===== src/rtl/clkgen_cfg_ctrl.sv =====
// Clock generator run-time configuration sequencer: stop, update shadow, settle, restart.
// Phase tester capture (MEASURE state + synchronizer) is built only with CLKGEN_PHASE_CHECK_EN.
module clkgen_cfg_ctrl #(
  parameter int unsigned STOP_CYC           = 8,
  parameter int unsigned SETTLE_CYC         = 64,
  parameter int unsigned MEAS_CYC           = 256,
  parameter logic [3:0]  DIV_DEFAULT        = 4'd1,
  parameter logic [3:0]  TAP_COARSE_DEFAULT = 4'd0,
  parameter logic [3:0]  TAP_FINE_DEFAULT   = 4'd0
) (
  input  logic         clk,
  input  logic         rst,
  input  logic         req_valid,
  output logic         req_ready,
  input  logic [1:0]   req_cmd,
  input  logic [3:0]   req_ch,
  input  logic [7:0]   req_data,
  output logic         resp_valid,
  output logic [1:0]   resp_status,
  output logic [15:0]  resp_phase1,
  output logic [15:0]  resp_phase2,
  output logic         busy,
  output logic         scan_clk_start,
  output logic [3:0]   scan_tap_sel_coarse,
  output logic [3:0]   scan_tap_sel_fine,
  output logic [63:0]  div_bus,
  output logic [127:0] phase_sel_bus,
  input  logic [15:0]  phase_re1,
  input  logic [15:0]  phase_re2
);

  // state    | meaning
  // BOOT     | power-up settle wait before first oscillator start
  // IDLE     | ready for a host command
  // STOP     | oscillator held off before the shadow update
  // APPLY    | single-cycle update of the addressed field
  // SETTLE   | wait for the new setting to settle
  // START    | oscillator re-enabled
  // MEASURE  | wait, then capture synchronized phase tester results
  // DONE     | one-cycle response pulse
  typedef enum logic [2:0] {
    S_BOOT, S_IDLE, S_STOP, S_APPLY, S_SETTLE, S_START, S_MEASURE, S_DONE
  } state_t;

  localparam logic [15:0] LD_STOP   = 16'(STOP_CYC - 1);
  localparam logic [15:0] LD_SETTLE = 16'(SETTLE_CYC - 1);

  state_t         r_state;
  logic [15:0]    r_cnt;
  logic           r_boot;
  logic [1:0]     r_cmd;
  logic [3:0]     r_ch;
  logic [7:0]     r_data;
  logic           r_req_ready, r_busy, r_clk_start;
  logic [3:0]     r_coarse, r_fine;
  logic [63:0]    r_div;
  logic [127:0]   r_phase;
  logic           r_resp_valid;
  logic [1:0]     r_resp_status;
  logic [15:0]    r_resp_phase1, r_resp_phase2;
  logic           w_same;

`ifdef CLKGEN_PHASE_CHECK_EN
  localparam logic [15:0] LD_MEAS = 16'(MEAS_CYC - 1);
  logic [15:0] r_re1_m, r_re1_s, r_re2_m, r_re2_s;

  always_ff @(posedge clk) begin
    if (rst) begin
      r_re1_m <= '0;
      r_re1_s <= '0;
      r_re2_m <= '0;
      r_re2_s <= '0;
    end else begin
      r_re1_m <= phase_re1;
      r_re1_s <= r_re1_m;
      r_re2_m <= phase_re2;
      r_re2_s <= r_re2_m;
    end
  end
`else
  // Inputs and parameter that only the capture path consumes.
  logic w_unused_phase;
  assign w_unused_phase = ^{phase_re1, phase_re2, 16'(MEAS_CYC)};
`endif

  always_comb begin
    w_same = 1'b0;
    case (req_cmd)
      2'd0:    w_same = (r_div[{req_ch, 2'b00} +: 4] == req_data[3:0]);
      2'd1:    w_same = (r_phase[{req_ch, 3'b000} +: 8] == req_data);
      2'd2:    w_same = ({r_coarse, r_fine} == req_data);
      default: w_same = 1'b0;
    endcase
  end

  always_ff @(posedge clk) begin
    if (rst) begin
      r_state       <= S_BOOT;
      r_cnt         <= LD_SETTLE;
      r_boot        <= 1'b1;
      r_cmd         <= '0;
      r_ch          <= '0;
      r_data        <= '0;
      r_req_ready   <= 1'b0;
      r_busy        <= 1'b1;
      r_clk_start   <= 1'b0;
      r_coarse      <= TAP_COARSE_DEFAULT;
      r_fine        <= TAP_FINE_DEFAULT;
      r_div         <= {16{DIV_DEFAULT}};
      r_phase       <= '0;
      r_resp_valid  <= 1'b0;
      r_resp_status <= 2'b00;
      r_resp_phase1 <= '0;
      r_resp_phase2 <= '0;
    end else begin
      r_resp_valid <= 1'b0;
      case (r_state)
        S_BOOT: begin
          if (r_cnt == 16'd0) r_state <= S_START;
          else                r_cnt   <= r_cnt - 16'd1;
        end
        S_IDLE: begin
          if (req_valid && r_req_ready) begin
            r_cmd       <= req_cmd;
            r_ch        <= req_ch;
            r_data      <= req_data;
            r_req_ready <= 1'b0;
            r_busy      <= 1'b1;
            if (req_cmd == 2'd3) begin
`ifdef CLKGEN_PHASE_CHECK_EN
              r_state <= S_MEASURE;
              r_cnt   <= LD_MEAS;
`else
              r_state       <= S_DONE;
              r_resp_valid  <= 1'b1;
              r_resp_status <= 2'b10;
`endif
            end else if (w_same) begin
              r_state       <= S_DONE;
              r_resp_valid  <= 1'b1;
              r_resp_status <= 2'b01;
            end else begin
              r_state     <= S_STOP;
              r_cnt       <= LD_STOP;
              r_clk_start <= 1'b0;
            end
          end
        end
        S_STOP: begin
          if (r_cnt == 16'd0) r_state <= S_APPLY;
          else                r_cnt   <= r_cnt - 16'd1;
        end
        S_APPLY: begin
          case (r_cmd)
            2'd0: r_div[{r_ch, 2'b00} +: 4]    <= r_data[3:0];
            2'd1: r_phase[{r_ch, 3'b000} +: 8] <= r_data;
            2'd2: begin
              r_coarse <= r_data[7:4];
              r_fine   <= r_data[3:0];
            end
            default: ;
          endcase
          r_state <= S_SETTLE;
          r_cnt   <= LD_SETTLE;
        end
        S_SETTLE: begin
          if (r_cnt == 16'd0) r_state <= S_START;
          else                r_cnt   <= r_cnt - 16'd1;
        end
        S_START: begin
          r_clk_start <= 1'b1;
          if (r_boot) begin
            r_boot      <= 1'b0;
            r_state     <= S_IDLE;
            r_req_ready <= 1'b1;
            r_busy      <= 1'b0;
          end else begin
`ifdef CLKGEN_PHASE_CHECK_EN
            r_state <= S_MEASURE;
            r_cnt   <= LD_MEAS;
`else
            r_state       <= S_DONE;
            r_resp_valid  <= 1'b1;
            r_resp_status <= 2'b00;
`endif
          end
        end
`ifdef CLKGEN_PHASE_CHECK_EN
        S_MEASURE: begin
          if (r_cnt == 16'd0) begin
            r_resp_phase1 <= r_re1_s;
            r_resp_phase2 <= r_re2_s;
            r_state       <= S_DONE;
            r_resp_valid  <= 1'b1;
            r_resp_status <= 2'b00;
          end else begin
            r_cnt <= r_cnt - 16'd1;
          end
        end
`endif
        S_DONE: begin
          r_state     <= S_IDLE;
          r_req_ready <= 1'b1;
          r_busy      <= 1'b0;
        end
        default: r_state <= S_BOOT;
      endcase
    end
  end

  assign req_ready           = r_req_ready;
  assign busy                = r_busy;
  assign scan_clk_start      = r_clk_start;
  assign scan_tap_sel_coarse = r_coarse;
  assign scan_tap_sel_fine   = r_fine;
  assign div_bus             = r_div;
  assign phase_sel_bus       = r_phase;
  assign resp_valid          = r_resp_valid;
  assign resp_status         = r_resp_status;
  assign resp_phase1         = r_resp_phase1;
  assign resp_phase2         = r_resp_phase2;

endmodule


===== config.mk =====
export PLATFORM = ihp-sg13g2
export DESIGN_NAME = clkgen_cfg_ctrl
export DESIGN_NICKNAME = d
export VERILOG_FILES = /design/src/rtl/clkgen_cfg_ctrl.sv
export SDC_FILE = /design/constraint.sdc
export NUM_CORES = 1
export LEC_CHECK = 0
export BUFFER_PORTS_ARGS = -buffer_cell sg13g2_buf_2
export CAP_MARGIN = 15
export CORE_UTILIZATION = 50
export CTS_CLUSTER_DIAMETER = 80
export DETAILED_ROUTE_END_ITERATION = 8
export GPL_TIMING_DRIVEN = 0
export HOLD_SLACK_MARGIN = 0.1
export PLACE_DENSITY_LB_ADDON = 0.25
export SYNTH_ARGS = -nofsm -noshare
export SYNTH_HDL_FRONTEND = slang
export SYNTH_SLANG_ARGS = --single-unit

===== constraint.sdc =====
create_clock -name clk -period 2.42 [get_ports clk]
set_input_delay 0.242 -clock clk [delete_from_list [all_inputs] [get_ports clk]]
set_output_delay 0.242 -clock clk [all_outputs]
set_load 0.03 [all_outputs]

# Yosys cells after proc, flatten, opt, wreduce, memory -nomap -nowiden

Cells that the tools add are included.

Bits of input ports: 49
Bits in registers: 240

Equal/unequal tests: 23
Reduce and logical (&&, ||, !) cells: 19
Add/sub/neg operators: 3
Shift-type cells: 6
Multiplexer cells: 35

Operators with widths:

| cell                                                                    | count |
|---|---|
| 128-bit bitwise mux                                                     | 1 |
| 8-bit by 9-bit variable shift with 128-bit output, first input constant | 1 |
| 128-bit by 8-bit indexed part select with 8-bit output                  | 1 |
| 8-bit by 9-bit indexed part select with 128-bit output                  | 1 |
| 64-bit bitwise mux                                                      | 1 |
| 16-bit two-way mux                                                      | 4 |
| 4-bit by 8-bit variable shift with 64-bit output, first input constant  | 1 |
| 4-bit by 8-bit indexed part select with 64-bit output                   | 1 |
| 64-bit by 7-bit indexed part select with 4-bit output                   | 1 |
| 16-bit one-hot mux with 3 select lines                                  | 1 |
| 3-bit two-way mux                                                       | 6 |
| 3-bit one-hot mux with 6 select lines                                   | 1 |
| 8-bit equality test                                                     | 2 |
| 16-bit zero test                                                        | 1 |
| 16-bit by 1-bit subtractor with 16-bit output, second input constant    | 1 |
| 2-bit != test, second input constant                                    | 7 |
| 1-bit two-way mux                                                       | 11 |
| 3-bit equality test, second input constant                              | 3 |
| 7-bit negation with 9-bit output                                        | 1 |
| 1-bit one-hot mux with 3 select lines                                   | 3 |
| 2-bit two-way mux                                                       | 4 |
| 6-bit negation with 8-bit output                                        | 1 |
| 2-bit AND reduction                                                     | 4 |
| 4-bit AND reduction                                                     | 2 |
| other kinds (18)                                                        | 26 |

# Longest topological paths before layout

Gate-level depths: netlist of run 1.

Word-level depth: 7
Depth in mapped cells: 14

# Least setup slack after synthesis of run 1

Ideal clock, no wire load.

Kind: input port to flip-flop
Start: input req_ch[1]
End: register r_cnt[14]
Required time: 2.282 ns
Path slack: 0.476 ns
Data arrival time: 1.806 ns
Cell stages on the path: 13
Path buffers: 5
Setup time: 0.138 ns
Cells stage by stage: buf_4 buf_4 mux4_1 mux4_1 mux2_1 xnor2_1 nand2_1 or4_1 buf_1 a21o_1 buf_4 buf_8 a221oi_1

Word-level cells in the longest chain between the ends: 5

Ends and longest elaborated chain:

| element                                                                                                                         | RTL line | source |
|---|---|---|
| start, declared                                                                                                                 | 16       | `input logic [3:0] req_ch,` |
| 128-bit by 8-bit indexed part select with 8-bit output or 64-bit by 7-bit indexed part select with 4-bit output (tied branches) | 90, 89   |  |
| 8-bit equality test or 4-bit equality test (tied branches)                                                                      | 90, 89   |  |
| 1-bit one-hot mux with 3 select lines *                                                                                         | 88       | `case (req_cmd)` |
| 2-bit != test (no line) *                                                                                                       | --       |  |
| 5-bit AND reduction (no line) *                                                                                                 | --       |  |
| end signal, assigned                                                                                                            | 120      | `else r_cnt <= r_cnt - 16'd1;` |
| end signal, assigned                                                                                                            | 151      | `else r_cnt <= r_cnt - 16'd1;` |
| end signal, assigned                                                                                                            | 168      | `else r_cnt <= r_cnt - 16'd1;` |
| end, declared                                                                                                                   | 49       | `logic [15:0] r_cnt;` |

Mark *: on every way between the ends. The rest lies on a longest branch, timed or not.
A chain may end at the register's enable or synchronous reset.

# Worst setup path after layout of run 1

Start: input req_ch[1]
End: register r_cnt[13]

Same word-level chain as after synthesis.

==> results of run 1 <==
-- per-stage QoR --
step                power, mW  instance area [sq um]  TNS, ns
global placement         5.71                  27700        0
floorplan                5.64                  25700        0
detailed placement       5.74                  28400   -20.96
finish                   9.17                  30300        0
global route             9.32                  30300        0
CTS                      9.13                  30200        0
-- synth_stat cells (all sizes together) --
cell type  instances  area [sq um]
or2                5          45.4
a21oi            190          1720
mux2              57          1030
or4                2          29.0
a21o               8           103
o21ai            115          1040
nand4              4          43.5
or3                1          12.7
nand2            239          1730
and3               2          25.4
mux4              49          1870
nor3              18           178
a22oi              6          65.1
dfrbpq           240         11800
nand3b             5          63.5
and4               8           116
and2              44           399
nor4              14           174
tielo              1          7.26
nor2              41           305
a221oi            10           145
buf              169          1480
nand2b            24           218
xnor2              9           131
tiehi              1          7.26
nand3             80           726
inv               31           176
nor2b             19           172
-- metal layers --
layer | global-route usage, % | wire, um | share of wire [%] | up-vias
Metal1 | - | - | - | 6051
Metal2 | 36.4 | 35300 | 47 | 6110
Metal3 | 23.5 | 33100 | 44 | 742
Metal4 | 1.41 | 6270 | 8.4 | 26
Metal5 | 0 | 204 | 0.27 | -
-- power by group --
part	internal [mW]	switching, mW
combinational	0.161	0.235
clock	2.20	1.25
sequential	5.32	0.00185
total	7.68	1.48
-- placed cells by master, fill, tap and decap left out, drive strengths merged --
cell type | synthesis | final
a21o | 8 | 8
a21oi | 190 | 190
a221oi | 10 | 10
a22oi | 6 | 6
and2 | 44 | 44
and3 | 2 | 2
and4 | 8 | 8
buf | 169 | 527
dfrbpq | 240 | 240
inv | 31 | 35
mux2 | 57 | 57
mux4 | 49 | 49
nand2 | 239 | 239
nand2b | 24 | 24
nand3 | 80 | 80
nand3b | 5 | 5
nand4 | 4 | 4
nor2 | 41 | 41
nor2b | 19 | 19
nor3 | 18 | 18
nor4 | 14 | 14
o21ai | 115 | 115
or2 | 5 | 5
or3 | 1 | 1
or4 | 2 | 2
tiehi | 1 | 240
tielo | 1 | 32
xnor2 | 9 | 9
-- cell families (layout without fill, tap and decap cells) --
group / count (synthesis) / count (layout)
buf+inv: 200 / 562
mux: 106 / 106
other cells: 2 / 272
compound gates: 329 / 329
simple gates: 506 / 506
xor+xnor: 9 / 9
flops: 240 / 240
-- state kept, by name, summed over array words and instances, names as in the netlist --
signal,count
r_boot,1
r_data,8
r_state,3
scan_tap_sel_fine,4
req_ready,1
scan_clk_start,1
r_cnt,16
phase_sel_bus,128
div_bus,64
r_ch,4
scan_tap_sel_coarse,4
resp_valid,1
resp_status,2
r_cmd,2
busy,1
-- worst reg2reg max path: cells and delay by family (launching register included) --
kind,cells,stage delay [ns]
AOI/OAI and AO/OA,1,0.10
buffers and inverters,7,1.04
DFF,1,0.17
and+or+nand+nor,5,0.82
-- layout make-up --
class	count	area, sq um
clock inverter	4	29.0
buffer	168	1470
timing repair buffer	318	2830
inverter	31	176
tie	272	1970
clock buffer	41	1660
sequential	240	11800
fill	2368	16600
multi-input combinational	950	10400
-- worst min path at each step --
stage | from | endpoint | slack [ns] | cells past startpoint
global route | req_data[5] | r_data[5] | 0.12 | 3
global placement | r_cnt[15] | r_cnt[15] | 0.27 | 2
floorplan | r_cnt[15] | r_cnt[15] | 0.26 | 2
detailed placement | r_cnt[15] | r_cnt[15] | 0.28 | 2
finish | req_data[5] | r_data[5] | 0.13 | 3
CTS | req_data[5] | r_data[5] | 0.11 | 3
-- what timing repair did --
item                       in CTS  in global routing
hold endpoints to repair        0                  0
setup endpoints to repair      22                 15
setup buffers                   0                  3
resized for setup              24                  8
pin swaps                       0                  6
==> summary by stage, run 1 <==
Run status
The run finished with clean final reports.

Timing
The relative slew slack is 71.3%. The number of pins with negative max-slew slack in the final report is 0. On the final layout, the worst clock skew is 0.0177 ns. The count of endpoints failing hold in the final timing report is 0.

The hold slack is 0.133 ns. Setup repair after global routing left no endpoint under its margin. Setup violations remaining at the end of the flow were counted as 0. For this run, the top clock speed supported by timing is 0.437 GHz.

The post-route worst setup slack is 0.130 ns. The slew at the pin closest to its max-slew limit is 0.719 ns. Subtracting the final worst setup slack from the clock period gives 2.29 ns. In the finished design, the share of the clock period the worst path needs comes to 94.6%.

The max-fanout violation count is 0.

Critical path
In this run the worst setup path begins at req_ch[1]. The critical path contains buffers and inverters numbering 8 combined. On the critical path, the stage with the largest delay is an instance of mux4_1. The type of the worst setup path is input pin to flip-flop. The critical path ends at r_cnt[13]. Data arrives at the worst endpoint at 2.43 ns. The required time of the worst setup path is 2.56 ns. The total number of cells along the worst setup path is 15. Counting stages on the worst path, the most repeated cell is buf_4.

The reg-to-reg critical path endpoint is phase_sel_bus[73]. The maximum fanout count along the critical path is 8. On the worst path, the slowest cell contributes a delay of 0.33 ns. For flop-to-flop paths, the worst setup slack is 0.16 ns. The kind of start point of the critical path is an input pin. The nature of the critical path endpoint is a flip-flop. On the critical path the largest part of the delay comes from buffers and inverters.

Walking the worst path, the cells encountered are buf_4 -> buf_16 -> buf_8 -> buf_4 -> buf_2 -> mux4_1 -> a21o_1 -> o21ai_1 -> nand4_1 -> or4_1 -> a21o_1 -> buf_4 -> buf_8 -> buf_4 -> a221oi_1. The depth of the most critical reg-to-reg path is 13. The startpoint of the most critical register-to-register path is r_state[0].

Floorplan
287 I/O pins were placed. The design received a total of 0 well taps at floorplan. The number of placement rows is 57. For this configuration, the core starts out at a cell density of 50.8%. The vertical extent of the die is 253 um. The die width is 253 um.

The area enclosed by the die boundary is 64000 sq um. The region available for standard cell placement spans 46800 sq um.

Yosys
The average instance area after synthesis is 17.1 sq um. The count of unique library cells instantiated by Yosys is 38. The synthesized-area fraction occupied by ao, oa, aoi and oai cells is 13.0%. Synthesis inferred 240 register bits. Summing the areas of all and, or, nand and nor instances in the mapped netlist gives 17.8% of the synthesized area.

The fraction of synthesized cell area in xor and xnor cells is 0.549%. The cell area after synthesis is 23800 sq um. Synthesis produced a netlist whose cell count is 1392. Measured against the total synthesized area, the mux share comes to 12.2%.

The share of the Yosys chip area taken by registers is 49.4%. The number of warning messages in the yosys log is 1. By area, the combinational part of the netlist is dominated by simple AND/OR/NAND/NOR gates.

Power
Dividing total power by cell area gives a power density of 303 nW/um^2. The worst-case IR drop observed on VDD is 7.64 mV. In this run the static leakage power is 1210 nW.

Global route
The number of antenna violations at the first check in global routing came to 0. The number of global-route vias before repair is 12300. The all-layer global routing usage is 15.0%. The maximum number of pins on one net before global-route repair is 9. The overflow left after global routing is 0.

The global-route wire length before repair is 106000 um.

Cells and area
The number of antenna cells inserted is 0. The non-filler instance count after layout is 2024. For this run, the share of the core covered by cells in the final layout is 64.6%. The fraction of final layout cells sized beyond drive strength 1 is 15.2%. From synthesis to final layout, the design area changed by 27.3%. The net count of the finished layout is 2070.

Drt
Summed over all layers, the routed wires come to 74900 um. After detailed routing, the average wire length per cell comes to 37.0 um. After detailed routing, the number of vias per cell comes to 6.39. The number of search-and-repair iterations in the first detailed-routing pass is 5.

The detailed-route DRC error count is 0. Across all layers, the routed design uses 12900 vias. The violation count after the first detailed-route iteration is 1174. The number of routed nets with antenna violations is 0.

Clock tree
The buffer levels on the longest clock path is 3. In this run, CTS created clock tree buffers numbering 40. Clock-pin slew was measured on the worst setup and hold paths at 0.03 ns. CTS placed an instance of buf_8 at the clock tree root. TritonCTS built the clock tree. CTS saw 240 sinks. The clock tree synthesis step divided the H-tree into 3 levels. The clock latency reported for the late side of the worst-skew pair is 0.31 ns. The number of buffers inserted for hold repair after clock tree synthesis is 0.

Hold path
The tightest min-delay check is of the input pin to flip-flop type.

Placement
The routability congestion estimate from global placement is 0.554. Once detailed placement completed, the half-perimeter wirelength came to 60300 um. The port buffer count is 213. The number of placed instances, taps included, is 1977. OpenSTA, run right after detailed placement, puts the worst setup slack at -1.23 ns.

Flow run
Max-cap violations in this run came to 0.
No activity file was read; power rests on OpenSTA's default activity.
==> run 2, diff against run 1 <==
ABC_AREA = 1   (was not set)
clock period = 2.6 ns   (was 2.42 ns; I/O delays follow)
==> run 2 against run 1 <==
- clock power fell by 8.4%
- sequential power fell by 2%
- via count rose by 8.6%
- global-route usage rose by 0.83 points
- wire length rose by 3.1%
- non-clock buffer count fell by 21
- critical path depth rose by 9
- die area fell by 1.6%
- final cell count rose by 13%
- power rose by 1.7%
- combinational power rose by 140%
- largest power group unchanged
- highest routed layer unchanged
==> summary by stage, run 2 <==
Hold path
The class of the tightest hold or removal check is input pin to flip-flop. The cell depth of the worst hold path is 3. The endpoint with the worst hold slack is r_data[6].

The worst hold path begins at req_data[6].

Critical path
The critical path data arrival time is 2.68 ns. Traced cell by cell, the critical path runs through buf_2 -> buf_4 -> inv_2 -> buf_4 -> buf_8 -> buf_2 -> buf_8 -> nand3b_1 -> nand3_1 -> nand3_1 -> nand3_1 -> nand2_1 -> nand2_1 -> nand3_1 -> nor2_1 -> nand3_1 -> nand2_1 -> nand2_1 -> buf_2 -> buf_2 -> buf_1 -> buf_2 -> nand3_1 -> nor2b_1. The nature of the critical path endpoint is a flip-flop. The cell family contributing the most delay on the critical path is simple AND/OR/NAND/NOR gates. The type of the worst setup path is input pin to flip-flop. The kind of start point of the critical path is an input pin. Setup slack on the worst reg-to-reg path comes out at 0.22 ns. The depth of the most critical reg-to-reg path is 15.

The slowest library cell on the worst path is nand3_1. Among the stages of the critical path, the cell type that occurs most often is nand3_1. The reg-to-reg critical path endpoint is phase_sel_bus[82]. The startpoint of the most critical register-to-register path is r_state[0].

The maximum fanout count along the critical path is 8. At the worst endpoint, the required time is 2.77 ns. On the worst path, the slowest cell contributes a delay of 0.21 ns.

The number of buffers and inverters on the critical path is 11.

Drt
The Metal3 routed wirelength is 35300 um. The average via count per standard cell is 6.11. The violation count after the first detailed-route iteration is 1251. The routed wire length is 77200 um.

In the routed design, unresolved DRC markers number 0. Dividing the detail-routed wire length by the instance count gives 33.6 um. The Metal2 layer wirelength in the final routing is 33400 um. The first TritonRoute pass finished after 5 iterations. After detailed routing, the Metal4 layer carries 7970 um of wire. Once detail routing completed, the nets flagged for antenna violations numbered 0. Summing over every cut layer, the via total after detailed routing is 14000.

Timing
The worst clock skew is 0.0111 ns. Summed over all failing endpoints, the final setup total negative slack is 0 ns. The number of pins with negative max-slew slack in the final report came to 0. The max-fanout violation count is 0.

The final worst-path cycle share is 96.5%. The smallest clock period supported by the final layout is computed as 2.51 ns. The number of setup violations in the final report is 0. Setup repair after global routing left no endpoint under its margin. Setup slack closes at 0.0909 ns.

The count of endpoints failing hold in the final timing report is 0. Derived from the worst setup path, the maximum achievable clock frequency is 0.399 GHz. For the pin with the worst max-slew slack, the measured transition is 0.591 ns.

The relative slew slack is 76.4%.

Global route
The number of global-route vias before repair is 13400. The number of antenna violations at the first check in global routing is 0. Entering global routing, the biggest net connects 9 pins.

The total overflow left after global routing is 0. The all-layer global routing usage is 15.8%. The first global-routing pass estimated 109000 um of wire.

Yosys
The cell with the most instances after synthesis is a21oi_1. After synthesis, the cell types taking the most area are dfrbpq_1, a21oi_1, o21ai_1, nand2_1, nand3_1. Synthesis produced a netlist whose cell count is 1661. The flip-flop cell with the highest count after synthesis is dfrbpq_1.

The sequential fraction of the synthesis area is 50.4%. The synthesized design spends more area on one cell type than any other, namely dfrbpq_1. The average instance area after synthesis is 14.0 sq um.

The cell area after synthesis is 23300 sq um. The netlist uses 26 different library cells. The number of synthesized register bits is 240.

Counting instances in the post-synthesis netlist gives the leading cell types as a21oi_1, o21ai_1, dfrbpq_1, nand2_1, inv_1. The number of warning messages in the yosys log is 1. Of the post-synthesis cell area, the dominant cell type holds 50.4%.

Flow run
Across the run, the number of max-cap violations was 0.

Floorplan
The starting density of the core is 51.1%. For this floorplan the total number of well-tap instances is 0. The die width is 251 um. From bottom edge to top edge, the die measures 251 um. The core area is 45600 sq um.

The number of placement rows is 56. 287 I/O pins were placed. The area enclosed by the die boundary is 63000 sq um.

Clock tree
The number of buffers created by CTS is 39. The number of clock sinks is 240. The buffer levels on the longest clock path is 3. TritonCTS built the clock tree.

Clock-pin slew was measured on the worst setup and hold paths at 0.03 ns. The number of buffers inserted for hold repair after clock tree synthesis is 0. The cell chosen for the clock root is buf_8. The H-tree generated during clock tree synthesis spans 3 levels. The clock latency reported for the late side of the worst-skew pair is 0.30 ns.

Cells and area
In the layout the commonest cells are a21oi_1, o21ai_1, buf_2, dfrbpq_1, tiehi. The final layout contains 2346 nets. The number of antenna diodes in the final layout is 0. Summing all multi-input logic gate instances after layout gives 9460 sq um.

The flip-flop count of the largest register, all copies and words added is 128. The area growth from synthesis to layout is 28.4%. The post-route netlist has 14.1% of its cells at a drive strength greater than 1. The layout has 2417 filler cells. Registers take 11800 sq um. Leaving out fill and tap cells, the most frequent cell in the layout is a21oi_1.

Power
The standby leakage power is 1130 nW. The maximum vdd ir drop is 6.93 mV. The total power is 9.33 mW.

In this run the power density over the cells is 311 nW/um^2.

Placement
The post-place setup slack is -1.02 ns. After legalization and detailed placement, the total HPWL measured 62700 um. The port buffer count is 216. Routability-driven placement finished with a final weighted congestion of 0.544.

Run status
The run finished with clean final reports.
==> run 2: cell types whose count changed after synthesis, moves of 10 or more <==
cell	delta
mux4_1	-49
buf_1	-13
a221oi_1	-10
a21oi_1	+73
nor2_1	+63
nor4_1	-12
o21ai_1	+145
and2_1	-41
nand2_1	-37
nand2b_1	+15
mux2_1	-57
nand3_1	+71
inv_1	+160
==> run 2: layer usage <==
metal | track usage [%] | share of wire (%) | vias to the layer above
Metal5 | 0.166 | 0.68 | -
Metal4 | 2.10 | 10 | 70
Metal3 | 26.2 | 46 | 838
Metal2 | 35.7 | 43 | 6460
Metal1 | - | - | 6669
==> run 2: worst min-delay path: stages <==
cell	delay [ns]
buf_2	0.07
inv_1	0.05
a21oi_1	0.05
==> run 2: metrics by stage <==
stage / cells / hold slack [ns] / utilization [%] / area (sq um)
2_1_floorplan: 1931 / 0.287 / - / 25300
3_3_place_gp: 2147 / 0.280 / 59.7 / 27300
3_5_place_dp: 2254 / 0.286 / 61.4 / 28000
4_1_cts: 2297 / 0.147 / 65.3 / 29800
5_1_grt: 2297 / 0.156 / 65.7 / 30000
6_report: 2297 / 0.175 / 65.7 / 30000
==> run 2: worst max-delay path by stage <==
| stage | from | depth (start not counted) | end |
|---|---|---|---|
| detailed placement | req_ch[0] | 26 | r_cnt[12] |
| global route | req_ch[0] | 24 | r_cnt[13] |
| CTS | req_ch[0] | 24 | r_cnt[9] |
| global placement | req_ch[0] | 19 | r_cnt[9] |
| finish | req_ch[0] | 24 | r_cnt[9] |
| floorplan | req_ch[2] | 20 | r_cnt[11] |
==> run 2: logic make-up (layout without fill, tap and decap cells) <==
| family | Yosys count | in the layout | synth area share (%) |
|---|---|---|---|
| AO/OA/AOI/OAI | 532 | 532 | 20.8 |
| XOR/XNOR | 5 | 5 | 0.311 |
| buffers and inverters | 332 | 698 | 9.10 |
| flip-flops | 240 | 240 | 50.4 |
| other | 2 | 272 | 0.0622 |
| AND/OR/NAND/NOR | 550 | 550 | 19.3 |
==> run 2: power breakdown <==
part / internal [mW] / switching [mW]
clock network: 2.04 / 1.12
registers: 5.14 / 0.0564
logic: 0.358 / 0.610
==> run 2: layout make-up <==
type | count | share of cell area, %
plain buffers | 140 | 3.70
tie cells | 272 | 6.59
clock buffers | 41 | 5.55
flip-flops and latches | 240 | 39.2
multi-input cells | 1087 | 31.6
inverters | 192 | 3.51
repair buffers | 325 | 9.81
==> run 2: what timing repair did <==
item,CTS,global route
endpoints found under the setup margin,22,35
gates cloned,0,0
resized for setup,23,40
pin swaps,3,6
setup buffers,2,0
